### src/rtl/decoder_pkg.sv
// ---------------------------------------------------------------------------
// decoder_pkg
//
// Shared definitions for the registered one-hot decoder slice.
//   state_e     : control state of decoder_seq (IDLE, DIRECT, SCAN)
//   N_DEFAULT   : default select width used by the slice
//   OUT_W       : one-hot width for the default select width (1 << N_DEFAULT)
//   MAX_N       : widest select width the onehot_of helper supports
//   onehot_of() : returns the one-hot image of a code for an n-bit select,
//                 right-justified in a MAX_OUT_W-bit vector
// ---------------------------------------------------------------------------
package decoder_pkg;

    typedef enum logic [1:0] {
        IDLE   = 2'd0,
        DIRECT = 2'd1,
        SCAN   = 2'd2
    } state_e;

    localparam int N_DEFAULT = 3;
    localparam int OUT_W     = 1 << N_DEFAULT;

    // Instances must keep N <= MAX_N; wider selects would need a bigger
    // helper vector.
    localparam int MAX_N     = 8;
    localparam int MAX_OUT_W = 1 << MAX_N;

    // Callers narrow the result to their own 2^n width with a size cast, so
    // the upper bits are never used for n < MAX_N.
    function automatic logic [MAX_OUT_W-1:0] onehot_of(input int unsigned code,
                                                       input int unsigned n);
        logic [MAX_OUT_W-1:0] vec;
        vec = '0;
        if ((n <= MAX_N) && (code < (32'd1 << n))) begin
            vec[code[MAX_N-1:0]] = 1'b1;
        end
        return vec;
    endfunction

endpackage

### src/rtl/decoder_onehot.sv
// ---------------------------------------------------------------------------
// decoder_onehot
//
// Purely combinational N-to-2^N decoder with selectable output polarity.
//   code   in  N    code to decode (every value maps to exactly one line)
//   onehot out 2^N  decoded line; active-high, or active-low when ACT_LOW=1
// ---------------------------------------------------------------------------
module decoder_onehot
    import decoder_pkg::*;
#(
    parameter int N       = 3,
    parameter bit ACT_LOW = 1'b0
) (
    input  logic [N-1:0]      code,
    output logic [(1<<N)-1:0] onehot
);

    localparam int W = 1 << N;

    // Build the active-high one-hot from the shared helper, then invert the
    // whole vector when the consumer wants active-low lines.
    always_comb begin
        onehot = W'(onehot_of(32'(code), N));
        if (ACT_LOW) begin
            onehot = ~onehot;
        end
    end

endmodule

### src/rtl/decoder_seq.sv
// ---------------------------------------------------------------------------
// decoder_seq
//
// Registered N-to-2^N one-hot decoder with valid/ready handshakes, a single
// entry output register with backpressure, and an autonomous scan mode that
// walks every code with a programmable dwell.
//
// Ports:
//   clk        in  1    rising-edge clock
//   rst        in  1    synchronous active-high reset
//   en         in  1    block enable (0 parks the control in IDLE)
//   mode       in  1    0 = direct decode of in_sel, 1 = scan
//   in_valid   in  1    in_sel carries a code
//   in_ready   out 1    block accepts in_sel this cycle
//   in_sel     in  N    code to decode
//   out_valid  out 1    out_onehot/out_code hold a decoded result
//   out_ready  in  1    consumer takes the result
//   out_onehot out 2^N  decoded one-hot, polarity set by ACT_LOW
//   out_code   out N    code that produced out_onehot
//   scan_wrap  out 1    one-cycle pulse when a scan load presents code 2^N-1
// ---------------------------------------------------------------------------
module decoder_seq
    import decoder_pkg::*;
#(
    parameter int N       = 3,
    parameter int DWELL   = 4,
    parameter bit ACT_LOW = 1'b0
) (
    input  logic              clk,
    input  logic              rst,
    input  logic              en,
    input  logic              mode,
    input  logic              in_valid,
    output logic              in_ready,
    input  logic [N-1:0]      in_sel,
    output logic              out_valid,
    input  logic              out_ready,
    output logic [(1<<N)-1:0] out_onehot,
    output logic [N-1:0]      out_code,
    output logic              scan_wrap
);

    localparam int W    = 1 << N;
    localparam int DW_W = (DWELL > 1) ? $clog2(DWELL) : 1;

    localparam logic [DW_W-1:0] DWELL_LAST = DW_W'(DWELL - 1);
    localparam logic [W-1:0]    INACTIVE   = ACT_LOW ? {W{1'b1}} : {W{1'b0}};

    state_e          state_q, state_d;
    logic            out_valid_q, out_valid_d;
    logic [N-1:0]    out_code_q, out_code_d;
    logic [W-1:0]    out_onehot_q, out_onehot_d;
    logic            scan_wrap_q, scan_wrap_d;
    logic [N-1:0]    scan_cnt_q, scan_cnt_d;
    logic [DW_W-1:0] dwell_q, dwell_d;

    logic            slot_free;
    logic            direct_ready;
    logic            direct_load;
    logic            scan_load;
    logic [N-1:0]    load_code;
    logic [W-1:0]    load_onehot;

    // Handshake view of the output register. The slot is free when it is
    // empty or being drained this cycle, which is what lets direct mode
    // sustain one transfer per clock. Only one source can load per cycle
    // because direct and scan loads belong to different states.
    always_comb begin
        slot_free    = !out_valid_q || out_ready;
        direct_ready = (state_q == DIRECT) && slot_free;
        direct_load  = direct_ready && in_valid;
        scan_load    = (state_q == SCAN) && (dwell_q == DWELL_LAST) && slot_free;
        load_code    = direct_load ? in_sel : scan_cnt_q;
    end

    assign in_ready = direct_ready;

    decoder_onehot #(
        .N       (N),
        .ACT_LOW (ACT_LOW)
    ) u_onehot (
        .code   (load_code),
        .onehot (load_onehot)
    );

    // Next-state logic for the control state, scan counters and the output
    // register. The state only moves while the slot is free, so en/mode
    // changes wait until a pending result has been taken. The dwell counter
    // parks at its last value while the consumer stalls, so the waiting scan
    // load fires on the first free cycle and no code is skipped.
    always_comb begin
        state_d      = state_q;
        dwell_d      = dwell_q;
        scan_cnt_d   = scan_cnt_q;
        out_valid_d  = out_valid_q;
        out_code_d   = out_code_q;
        out_onehot_d = out_onehot_q;
        scan_wrap_d  = 1'b0;

        if (slot_free) begin
            if (!en) begin
                state_d = IDLE;
            end else if (mode) begin
                state_d = SCAN;
            end else begin
                state_d = DIRECT;
            end
        end

        if (state_q == SCAN) begin
            if (dwell_q != DWELL_LAST) begin
                dwell_d = dwell_q + DW_W'(1);
            end else if (slot_free) begin
                dwell_d    = '0;
                scan_cnt_d = scan_cnt_q + N'(1);
            end
        end

        // A fresh entry into scan always restarts the walk from code 0.
        if ((state_d == SCAN) && (state_q != SCAN)) begin
            scan_cnt_d = '0;
            dwell_d    = '0;
        end

        if (direct_load || scan_load) begin
            out_valid_d  = 1'b1;
            out_code_d   = load_code;
            out_onehot_d = load_onehot;
            scan_wrap_d  = scan_load && (scan_cnt_q == {N{1'b1}});
        end else if (out_valid_q && out_ready) begin
            // out_code deliberately keeps the last delivered code.
            out_valid_d  = 1'b0;
            out_onehot_d = INACTIVE;
        end
    end

    // All state registers. Reset wins over everything, including a result
    // still waiting for out_ready, which is simply discarded.
    always_ff @(posedge clk) begin
        if (rst) begin
            state_q      <= IDLE;
            out_valid_q  <= 1'b0;
            out_code_q   <= '0;
            out_onehot_q <= INACTIVE;
            scan_wrap_q  <= 1'b0;
            scan_cnt_q   <= '0;
            dwell_q      <= '0;
        end else begin
            state_q      <= state_d;
            out_valid_q  <= out_valid_d;
            out_code_q   <= out_code_d;
            out_onehot_q <= out_onehot_d;
            scan_wrap_q  <= scan_wrap_d;
            scan_cnt_q   <= scan_cnt_d;
            dwell_q      <= dwell_d;
        end
    end

    assign out_valid  = out_valid_q;
    assign out_code   = out_code_q;
    assign out_onehot = out_onehot_q;
    assign scan_wrap  = scan_wrap_q;

endmodule

### config.mk
export PLATFORM = asap7
export DESIGN_NAME = decoder_seq
export DESIGN_NICKNAME = d
export VERILOG_FILES = /design/src/rtl/decoder_pkg.sv /design/src/rtl/decoder_onehot.sv /design/src/rtl/decoder_seq.sv
export SDC_FILE = /design/constraint.sdc
export NUM_CORES = 1
export LEC_CHECK = 0
export BUFFER_PORTS_ARGS = -buffer_cell BUFx2_ASAP7_75t_R
export CAP_MARGIN = 0
export CORE_MARGIN = 2.5
export CORE_UTILIZATION = 25
export CORNER = TC
export DETAILED_ROUTE_END_ITERATION = 8
export PLACE_DENSITY = 0.5
export SYNTH_ARGS = -nofsm -noshare
export SYNTH_HDL_FRONTEND = slang
export SYNTH_HIERARCHICAL = 1
export SYNTH_MINIMUM_KEEP_SIZE = 0
export SYNTH_SLANG_ARGS = --single-unit
### constraint.sdc
# times in ps, capacitances in fF
create_clock -name clk -period 370 [get_ports clk]
set_clock_uncertainty 20 [all_clocks]
set_input_delay 37 -clock clk [delete_from_list [all_inputs] [get_ports clk]]
set_output_delay 37 -clock clk [all_outputs]
set_load 5 [all_outputs]
==> impl_metrics.yaml, run 1 <==
outcome:
  status: "finished, final reports clean"
yosys:
  synth_area_leaders: "DFFHQNx1 (36%), OAI21x1 (10%), AOI21x1 (8.6%)"
  yosysTopAreaCell: "DFFHQNx1"
  synthesis.area_um2: 16.29
  synth_warnings: 33
  ys_ff_latch: 20
  netlist.area_leader.share_pct: 35.81
  async_reset_ff_share_pct: 0
  synth_top_flop_cell: "DFFHQNx1"
  syn_inst: 130
  syn_nets: 139
  yosysUniqueCellTypes: 25
  netlist_top_cells_count: "DFFHQNx1 (20), INVx1 (20), OAI21x1 (14)"
  seq_area_frac_synth_pct: 35.81
  avgSynthCellArea_um2: 0.1253
die:
  coreArea_um2: 62.58
  rows: 29
  ios: 23
  dieArea_um2: 170.9
  start_util_pct: 26.03
  die_y_um: 13.07
  die_x_um: 13.07
min_path:
  hold_path_class: "in2reg"
  hold_depth: 2
  hold-path-endpoint: "out_onehot[7]"
  holdCritStartpoint: "rst"
global_routing:
  grt-ovfl-total: 0
  grt_pass1_wl_um: 531
  grt_pass1_vias: 1121
  grt_usage_pct: 2.381
  grt_max_degree: 19
placed_design:
  postPlaceCellArea_um2: 18.72
  gp_congestion: 0.4891
  portBuffers: 22
  post-dp-hpwl_um: 258.7
  pre_cts_ws_ps: 39.81
power_and_ir_drop:
  p_switching_mw: 0.02977
  cellLeakagePower_nw: 17.49
  p_clk_share_pct: 29.2
  p_int_mw: 0.07876
  swShare_pct: 27.43
  powerDensity_nw_per_um2: 5623
  p_seq_share_pct: 60.0
  p_comb_share_pct: 10.8
  vdd_ir_drop_max_mv: 1.371
clock_network:
  cts-root-buf: "BUFx2"
  cts-resized-gates: 0
  clk_transition_reported_paths_ps: 39
  htreeDepth: 1
  insertion_delay_ps: 49
  cts_max_path_buffers: 2
  cts_inserted_buffers: 3
  cts_tree: "done"
  cts.sinks: 20
critical_path:
  critPathTopFamily: "simple AND/OR/NAND/NOR gates"
  r2r-end: "out_onehot[5]"
  crit_fanout: 10
  reg2regPathDepth: 8
  cp.arrival_ps: 353
  critPathSlowestCell: "DFFHQNx1"
  criticalPathCategory: "reg2reg"
  critPathMaxStageDelay_ps: 65
  reg2reg_from: "out_valid"
  worst-path-buf-inv: 1
  cp-start-kind: "register"
  cp_cell_sequence: "OR2x2 -> AND4x1 -> NAND2x1 -> OAI21x1 -> INVx2 -> AND3x2 -> OAI21x1 -> AOI21x1"
  crit_top_cell: "OAI21x1"
  endpoint_kind: "register"
  rrSetupSlack_ps: 32
  required_ps: 384
sta:
  setup_violations: 0
  holdWs_ps: 0.3494
  worst_pin_slew_ps: 87.49
  maxSlewViolCount: 0
  fmax_mhz: 2957
  slew_headroom_pct: 72.66
  finalHoldViolCount: 0
  setup_slack_ps: 31.77
  period_needed_ps: 338.2
  rsz0062_at_grt: "false"
  post-route-period-util_pct: 91.41
  setup_tns_ps: 0
drt:
  dr_wl_m3_um: 153
  m4WireLength_um: 32
  drt-m2-wl_um: 126
  wirelength_um: 332
  vias: 1180
  dr.pass1.iters: 2
  ant_nets: 0
  route.detailed.drc: 0
  wl_per_cell_um: 1.573
  routed_via_density: 5.592
  drt_iter0_markers: 27
flow_run:
  cap_violations: 0
layout:
  final_cell_area_um2: 19.30
  fin_nets: 163
  synthToLayoutAreaGrowth_pct: 18.53
  diodes: 0
  drive_gt1_share_pct: 35.29
[state kept, by name, summed over array words and instances, names as in the netlist]
register / count
dwell_q: 2
out_code: 3
scan_wrap: 1
state_q: 2
out_onehot: 8
scan_cnt_q: 3
out_valid: 1
[power groups by stage]
stage	logic [mW]	clock network, mW	registers [mW]
finish	0.0117	0.0317	0.0651
global placement	0.0111	0	0.0681
CTS	0.0118	0.0319	0.0651
global route	0.0124	0.0334	0.0652
floorplan	0.00862	0	0.0680
detailed placement	0.0111	0	0.0681
[routing by layer]
layer,track usage [%],vias to the layer above,part of all wire [%]
M7,0,-,0
M6,0,0,0
M5,0.7255,0,6.0
M4,1.399,16,9.6
M3,4.729,59,46
M2,4.712,613,38
M1,-,492,-
[placed cells by master (no fill, tap or decap), drive strengths merged]
cell / Yosys / routed
BUF: 8 / 30
INV: 24 / 25
DFFHQN: 20 / 20
AND3: 16 / 16
OAI21: 14 / 14
AOI21: 12 / 12
OR4: 9 / 9
AND2: 5 / 5
NAND2: 3 / 3
OA211: 3 / 3
OR3: 3 / 3
AO221: 3 / 3
OR2: 2 / 2
AO21: 2 / 2
AND4: 1 / 1
NOR2: 1 / 1
OR5: 1 / 1
AND5: 1 / 1
XNOR2: 1 / 1
OA21: 1 / 1
[worst max path at each step]
| stage | startpoint | end | cells after the start |
|---|---|---|---|
| final | out_valid | out_onehot[5] | 8 |
| after global routing | out_valid | out_onehot[5] | 8 |
| after CTS | out_valid | out_onehot[5] | 8 |
| after detailed placement | out_valid | out_onehot[4] | 8 |
| after global placement | out_valid | out_onehot[4] | 8 |
| after floorplan | out_valid | out_onehot[2] | 10 |
[repair_timing]
| action | in CTS | in global routing |
|---|---|---|
| endpoints found under the hold margin | 4 | 0 |
| hold buffers | 4 | 0 |
| setup buffers | 0 | 0 |
[cells by family after synthesis]
logic type / count (synthesis) / share of synthesized area, %
flops: 20 / 35.81
xor+xnor: 1 / 0.9848
simple gates: 42 / 25.43
buf+inv: 32 / 12.62
compound gates: 35 / 25.16
[per-stage QoR]
| stage | total power [mW] | util, % | cells |
|---|---|---|---|
| CTS | 0.1088 | 30.85 | 211 |
| global route | 0.1109 | 30.85 | 211 |
| floorplan | 0.07659 | - | 130 |
| detailed placement | 0.07916 | 29.92 | 203 |
| global placement | 0.07919 | 29.92 | 203 |
| finish | 0.1086 | 30.85 | 211 |
[final cells by class]
type                       instances  area (um^2)
tap                               58        1.691
clock buffer                       3       0.2187
timing repair buffer              27        1.983
sequential                        20        5.832
clock inverter                     1      0.07290
inverter                          24        1.108
fill                             307        43.27
multi-input combinational         78        8.398
Note: power is estimated with default switching activity, not from simulation.
==> run 2, diff against run 1 <==
Settings changed: CORE_UTILIZATION 25 to 55, PLACE_DENSITY 0.5 to 0.86.
==> run 2 against run 1 <==
Cell count is 10% lower. Cell area fell by 3.2%. Setup slack better by 5.9 ps. Clock-buffer cell count up 1. Fmax up 1.8%. Via count is 3.0% lower. Sequential power is essentially flat. Routed wire length decreased by 11%. Utilization increased by 37 points. Worst hold slack improved by 3.6 ps.
==> impl_metrics.yaml, run 2 (synthesis gave the netlist of run 1 again) <==
layout:
  largest_reg_flops: 8
  fin_cells: 190
  multi_input_area_um2: 8.398
  diodes: 0
  seq_area_um2: 5.832
  fin_nets: 162
  fin_util_pct: 67.47
  final_common_cell: "BUFx2"
  final_cell_area_um2: 18.69
  mostFrequentLayoutCells: "BUFx2 (28), INVx1 (20), DFFHQNx1 (20)"
  n_fill_cell: 159
  synthToLayoutAreaGrowth_pct: 14.77
  drive_gt1_share_pct: 34.87
placed_design:
  gp_congestion: 0.4740
  portBuffers: 22
  post-dp-hpwl_um: 236
  postPlaceCellArea_um2: 18.14
  dp_cells: 183
drt:
  drt_iter0_markers: 39
  wirelength_um: 294
  wl_per_cell_um: 1.547
  dr.pass1.iters: 3
  routed_via_density: 6.026
  vias: 1145
  ant_nets: 0
  route.detailed.drc: 0
global_routing:
  grt_max_degree: 19
  grt-ovfl-total: 0
  grt_usage_pct: 3.359
  grt_pass1_wl_um: 486
  grt_pass1_vias: 1015
clock_network:
  cts.sinks: 20
  insertion_delay_ps: 46
  clk_transition_reported_paths_ps: 35
  cts_inserted_buffers: 3
  cts_hold_buf: 3
  htreeDepth: 1
  postCtsSetupBuffers: 0
  cts_max_path_buffers: 2
  cts-resized-gates: 0
  cts_tree: "done"
  cts-root-buf: "BUFx2"
critical_path:
  cp-start-kind: "register"
  cp.arrival_ps: 348
  criticalPathCategory: "reg2reg"
  required_ps: 385
  endpoint_kind: "register"
  crit_fanout: 10
die:
  dieArea_um2: 109.0
  start_util_pct: 58.79
  rows: 19
  ios: 23
  coreArea_um2: 27.70
  die_x_um: 10.44
  die_y_um: 10.44
power_and_ir_drop:
  powerDensity_nw_per_um2: 5865
  vdd_ir_drop_max_mv: 3.345
  cellLeakagePower_nw: 17.49
sta:
  maxSlewViolCount: 0
  fmax_mhz: 3009
  post-route-period-util_pct: 89.82
  finalHoldViolCount: 0
  rsz0062_at_grt: "false"
  setup_violations: 0
  period_needed_ps: 332.3
  setup_tns_ps: 0
  slew_headroom_pct: 72.41
  worst_pin_slew_ps: 88.29
outcome:
  status: "finished, final reports clean"
min_path:
  hold_path_class: "in2reg"
flow_run:
  cap_violations: 0
[run 2: final timing paths]
kind / start / end / slack [ps] / cells past startpoint
worst min-delay path: rst / out_code[0] / 4 / 2
worst min register to register: out_onehot[0] / out_onehot[0] / 44 / 2
worst max register to register: out_valid / out_onehot[1] / 38 / 8
worst max-delay path: out_valid / out_onehot[1] / 38 / 8
[run 2: area by class of cell]
cell class	count	area share (%)
clock buffers	4	1.794
inverters	24	5.928
multi-input cells	78	44.93
flip-flops and latches	20	31.20
well taps	38	5.928
repair buffers	26	10.22
[run 2: metal layers]
layer / GRT usage [%] / wire, um / vias to the layer above
M1: - / - / 490
M2: 7.758 / 119 / 578
M3: 5.629 / 132 / 62
M4: 1.781 / 28 / 15
M5: 1.359 / 14 / 0
M6: 0 / 0 / 0
M7: 0 / 0 / -
[run 2: stage by stage]
| stage | total power, mW | setup WS (ps) | hold WS [ps] |
|---|---|---|---|
| 2_1_floorplan | 0.07659 | 47.92 | 31.28 |
| 3_3_place_gp | 0.07893 | 48.14 | 44.65 |
| 3_5_place_dp | 0.07900 | 42.42 | 45.25 |
| 4_1_cts | 0.1106 | 38.99 | 1.489 |
| 5_1_grt | 0.1135 | 24.14 | 1.550 |
| 6_report | 0.1096 | 37.65 | 3.978 |
[run 2: worst max-delay path, stage by stage, from the launching register on]
cell,delay (ps)
DFFHQNx1,65
OR2x2,42
AND4x1,50
NAND2x1,34
OAI21x1,31
INVx2,18
AND3x2,32
OAI21x1,13
AOI21x1,13
[run 2: where the power goes]
part / internal (mW) / switching [mW] / total [mW]
Clock: 0.0133 / 0.0197 / 0.0330
Sequential: 0.0645 / 0.000700 / 0.0652
Combinational: 0.00461 / 0.00677 / 0.0114
==> run 3, diff against run 2 <==
Settings changed: CORE_UTILIZATION 55 to 59, PLACE_DENSITY 0.86 to 0.91.
Clock period 370 ps to 419 ps, I/O delays scaled along.
==> run 3 against run 2 <==
Largest power group unchanged. Sequential cell count did not move. Global-route usage rose by 0.31 points. Combinational power fell by 11%. Via count rose by 3.0%. Sequential power fell by 12%. Power fell by 14%. Worst hold slack improved by 1.8 ps. Register-to-register slack improved by 22 ps. Critical path type unchanged. Routed wire length rose by 4.1%. Sequential share of layout area rose by 0.17 points. Clock-buffer cell count fell by 1.
==> impl_metrics.yaml, run 3 (synthesis gave the netlist of run 1 again) <==
outcome:
  status: "finished, final reports clean"
sta:
  rsz0062_at_grt: "false"
  setup_tns_ps: 0
  slew_headroom_pct: 63.92
  setup_violations: 0
  finalHoldViolCount: 0
  maxSlewViolCount: 0
  worst_pin_slew_ps: 115.5
  period_needed_ps: 359.5
  post-route-period-util_pct: 85.81
  fmax_mhz: 2781
drt:
  dr_wl_m3_um: 141
  route.detailed.drc: 0
  dr.max_layer_used: "M5"
  ant_nets: 0
  wl_per_cell_um: 1.628
  vias: 1179
  drt_iter0_markers: 23
  routed_via_density: 6.271
  drt-m2-wl_um: 111
  m4WireLength_um: 42
  wirelength_um: 306
  dr.pass1.iters: 2
layout:
  final_common_cell: "BUFx2"
  fin_util_pct: 73.78
  diodes: 0
  drive_gt1_share_pct: 34.87
  mostFrequentLayoutCells: "BUFx2 (28), INVx1 (20), DFFHQNx1 (20)"
  synthToLayoutAreaGrowth_pct: 14.14
  largest_reg_flops: 8
  fin_cells: 188
  final_cell_area_um2: 18.59
  fin_nets: 162
power_and_ir_drop:
  p_int_mw: 0.06945
  powerDensity_nw_per_um2: 5093
  p_switching_mw: 0.02521
  total_power_mw: 0.09468
  vdd_ir_drop_max_mv: 3.169
  p_seq_share_pct: 60.8
  p_clk_share_pct: 28.5
  p_comb_share_pct: 10.7
  swShare_pct: 26.63
  cellLeakagePower_nw: 17.43
placed_design:
  dp_cells: 181
  portBuffers: 22
  postPlaceCellArea_um2: 18.08
  post-dp-hpwl_um: 244.3
  gp_congestion: 0.4739
flow_run:
  cap_violations: 0
clock_network:
  htreeDepth: 1
  cts_inserted_buffers: 3
  postCtsSetupBuffers: 0
  cts-resized-gates: 0
  cts_max_path_buffers: 2
  cts-root-buf: "BUFx2"
  clk_transition_reported_paths_ps: 38
  insertion_delay_ps: 48
  cts_tree: "done"
  cts.sinks: 20
  cts_hold_buf: 2
critical_path:
  criticalPathCategory: "reg2reg"
  cp-start-kind: "register"
  cp.arrival_ps: 372
  required_ps: 432
  endpoint_kind: "register"
  crit_fanout: 13
global_routing:
  grt_max_degree: 19
  grt_pass1_wl_um: 493
  grt_usage_pct: 3.665
  grt-ovfl-total: 0
  grt_pass1_vias: 1076
die:
  die_x_um: 10.25
  rows: 18
  dieArea_um2: 105.1
  coreArea_um2: 25.19
  start_util_pct: 64.64
  die_y_um: 10.25
  ios: 23
min_path:
  hold_path_class: "in2reg"
==> run 3: cell type report <==
cell class	count	area (um^2)
multi-input cells	78	8.398
fillers	131	6.605
flip-flops and latches	20	5.832
repair buffers	26	1.910
inverters	24	1.108
well taps	36	1.050
clock buffers	3	0.2187
clock inverters	1	0.07290
==> run 3: final timing paths <==
kind | depth (start not counted) | endpoint | from | slack [ps]
max reg2reg | 8 | out_onehot[5] | out_valid | 59
max | 8 | out_onehot[5] | out_valid | 59
min reg2reg | 2 | out_onehot[3] | out_onehot[3] | 44
min | 2 | out_onehot[7] | rst | 6
==> run 3: metal layers <==
metal	vias to the layer above	GRT usage [%]
M1	490	-
M6	0	0
M4	14	2.360
M2	622	7.859
M3	53	6.573
M5	0	1.193
M7	-	0
==> run 3: critical path, stage by stage (launching register included) <==
cell and delay [ps]:
DFFHQNx1 67, OR2x2 43, AND4x1 62, NAND2x1 41, OAI21x1 32, INVx2 18
AND3x2 32, OAI21x1 13, AOI21x1 13
==> run 3: power groups by stage <==
stage	combinational [mW]	sequential, mW	clock, mW
2_1_floorplan	0.00761	0.0600	0
3_3_place_gp	0.00956	0.0601	0
3_5_place_dp	0.00969	0.0601	0
4_1_cts	0.0100	0.0575	0.0271
5_1_grt	0.0107	0.0576	0.0291
6_report	0.0102	0.0576	0.0270
==> run 3: metrics by stage <==
stage	setup WS, ps	hold WS, ps
2_1_floorplan	96.92	36.18
3_3_place_gp	74.60	44.43
3_5_place_dp	70.48	44.99
4_1_cts	62.96	0.9547
5_1_grt	47.94	6.748
6_report	59.48	5.827
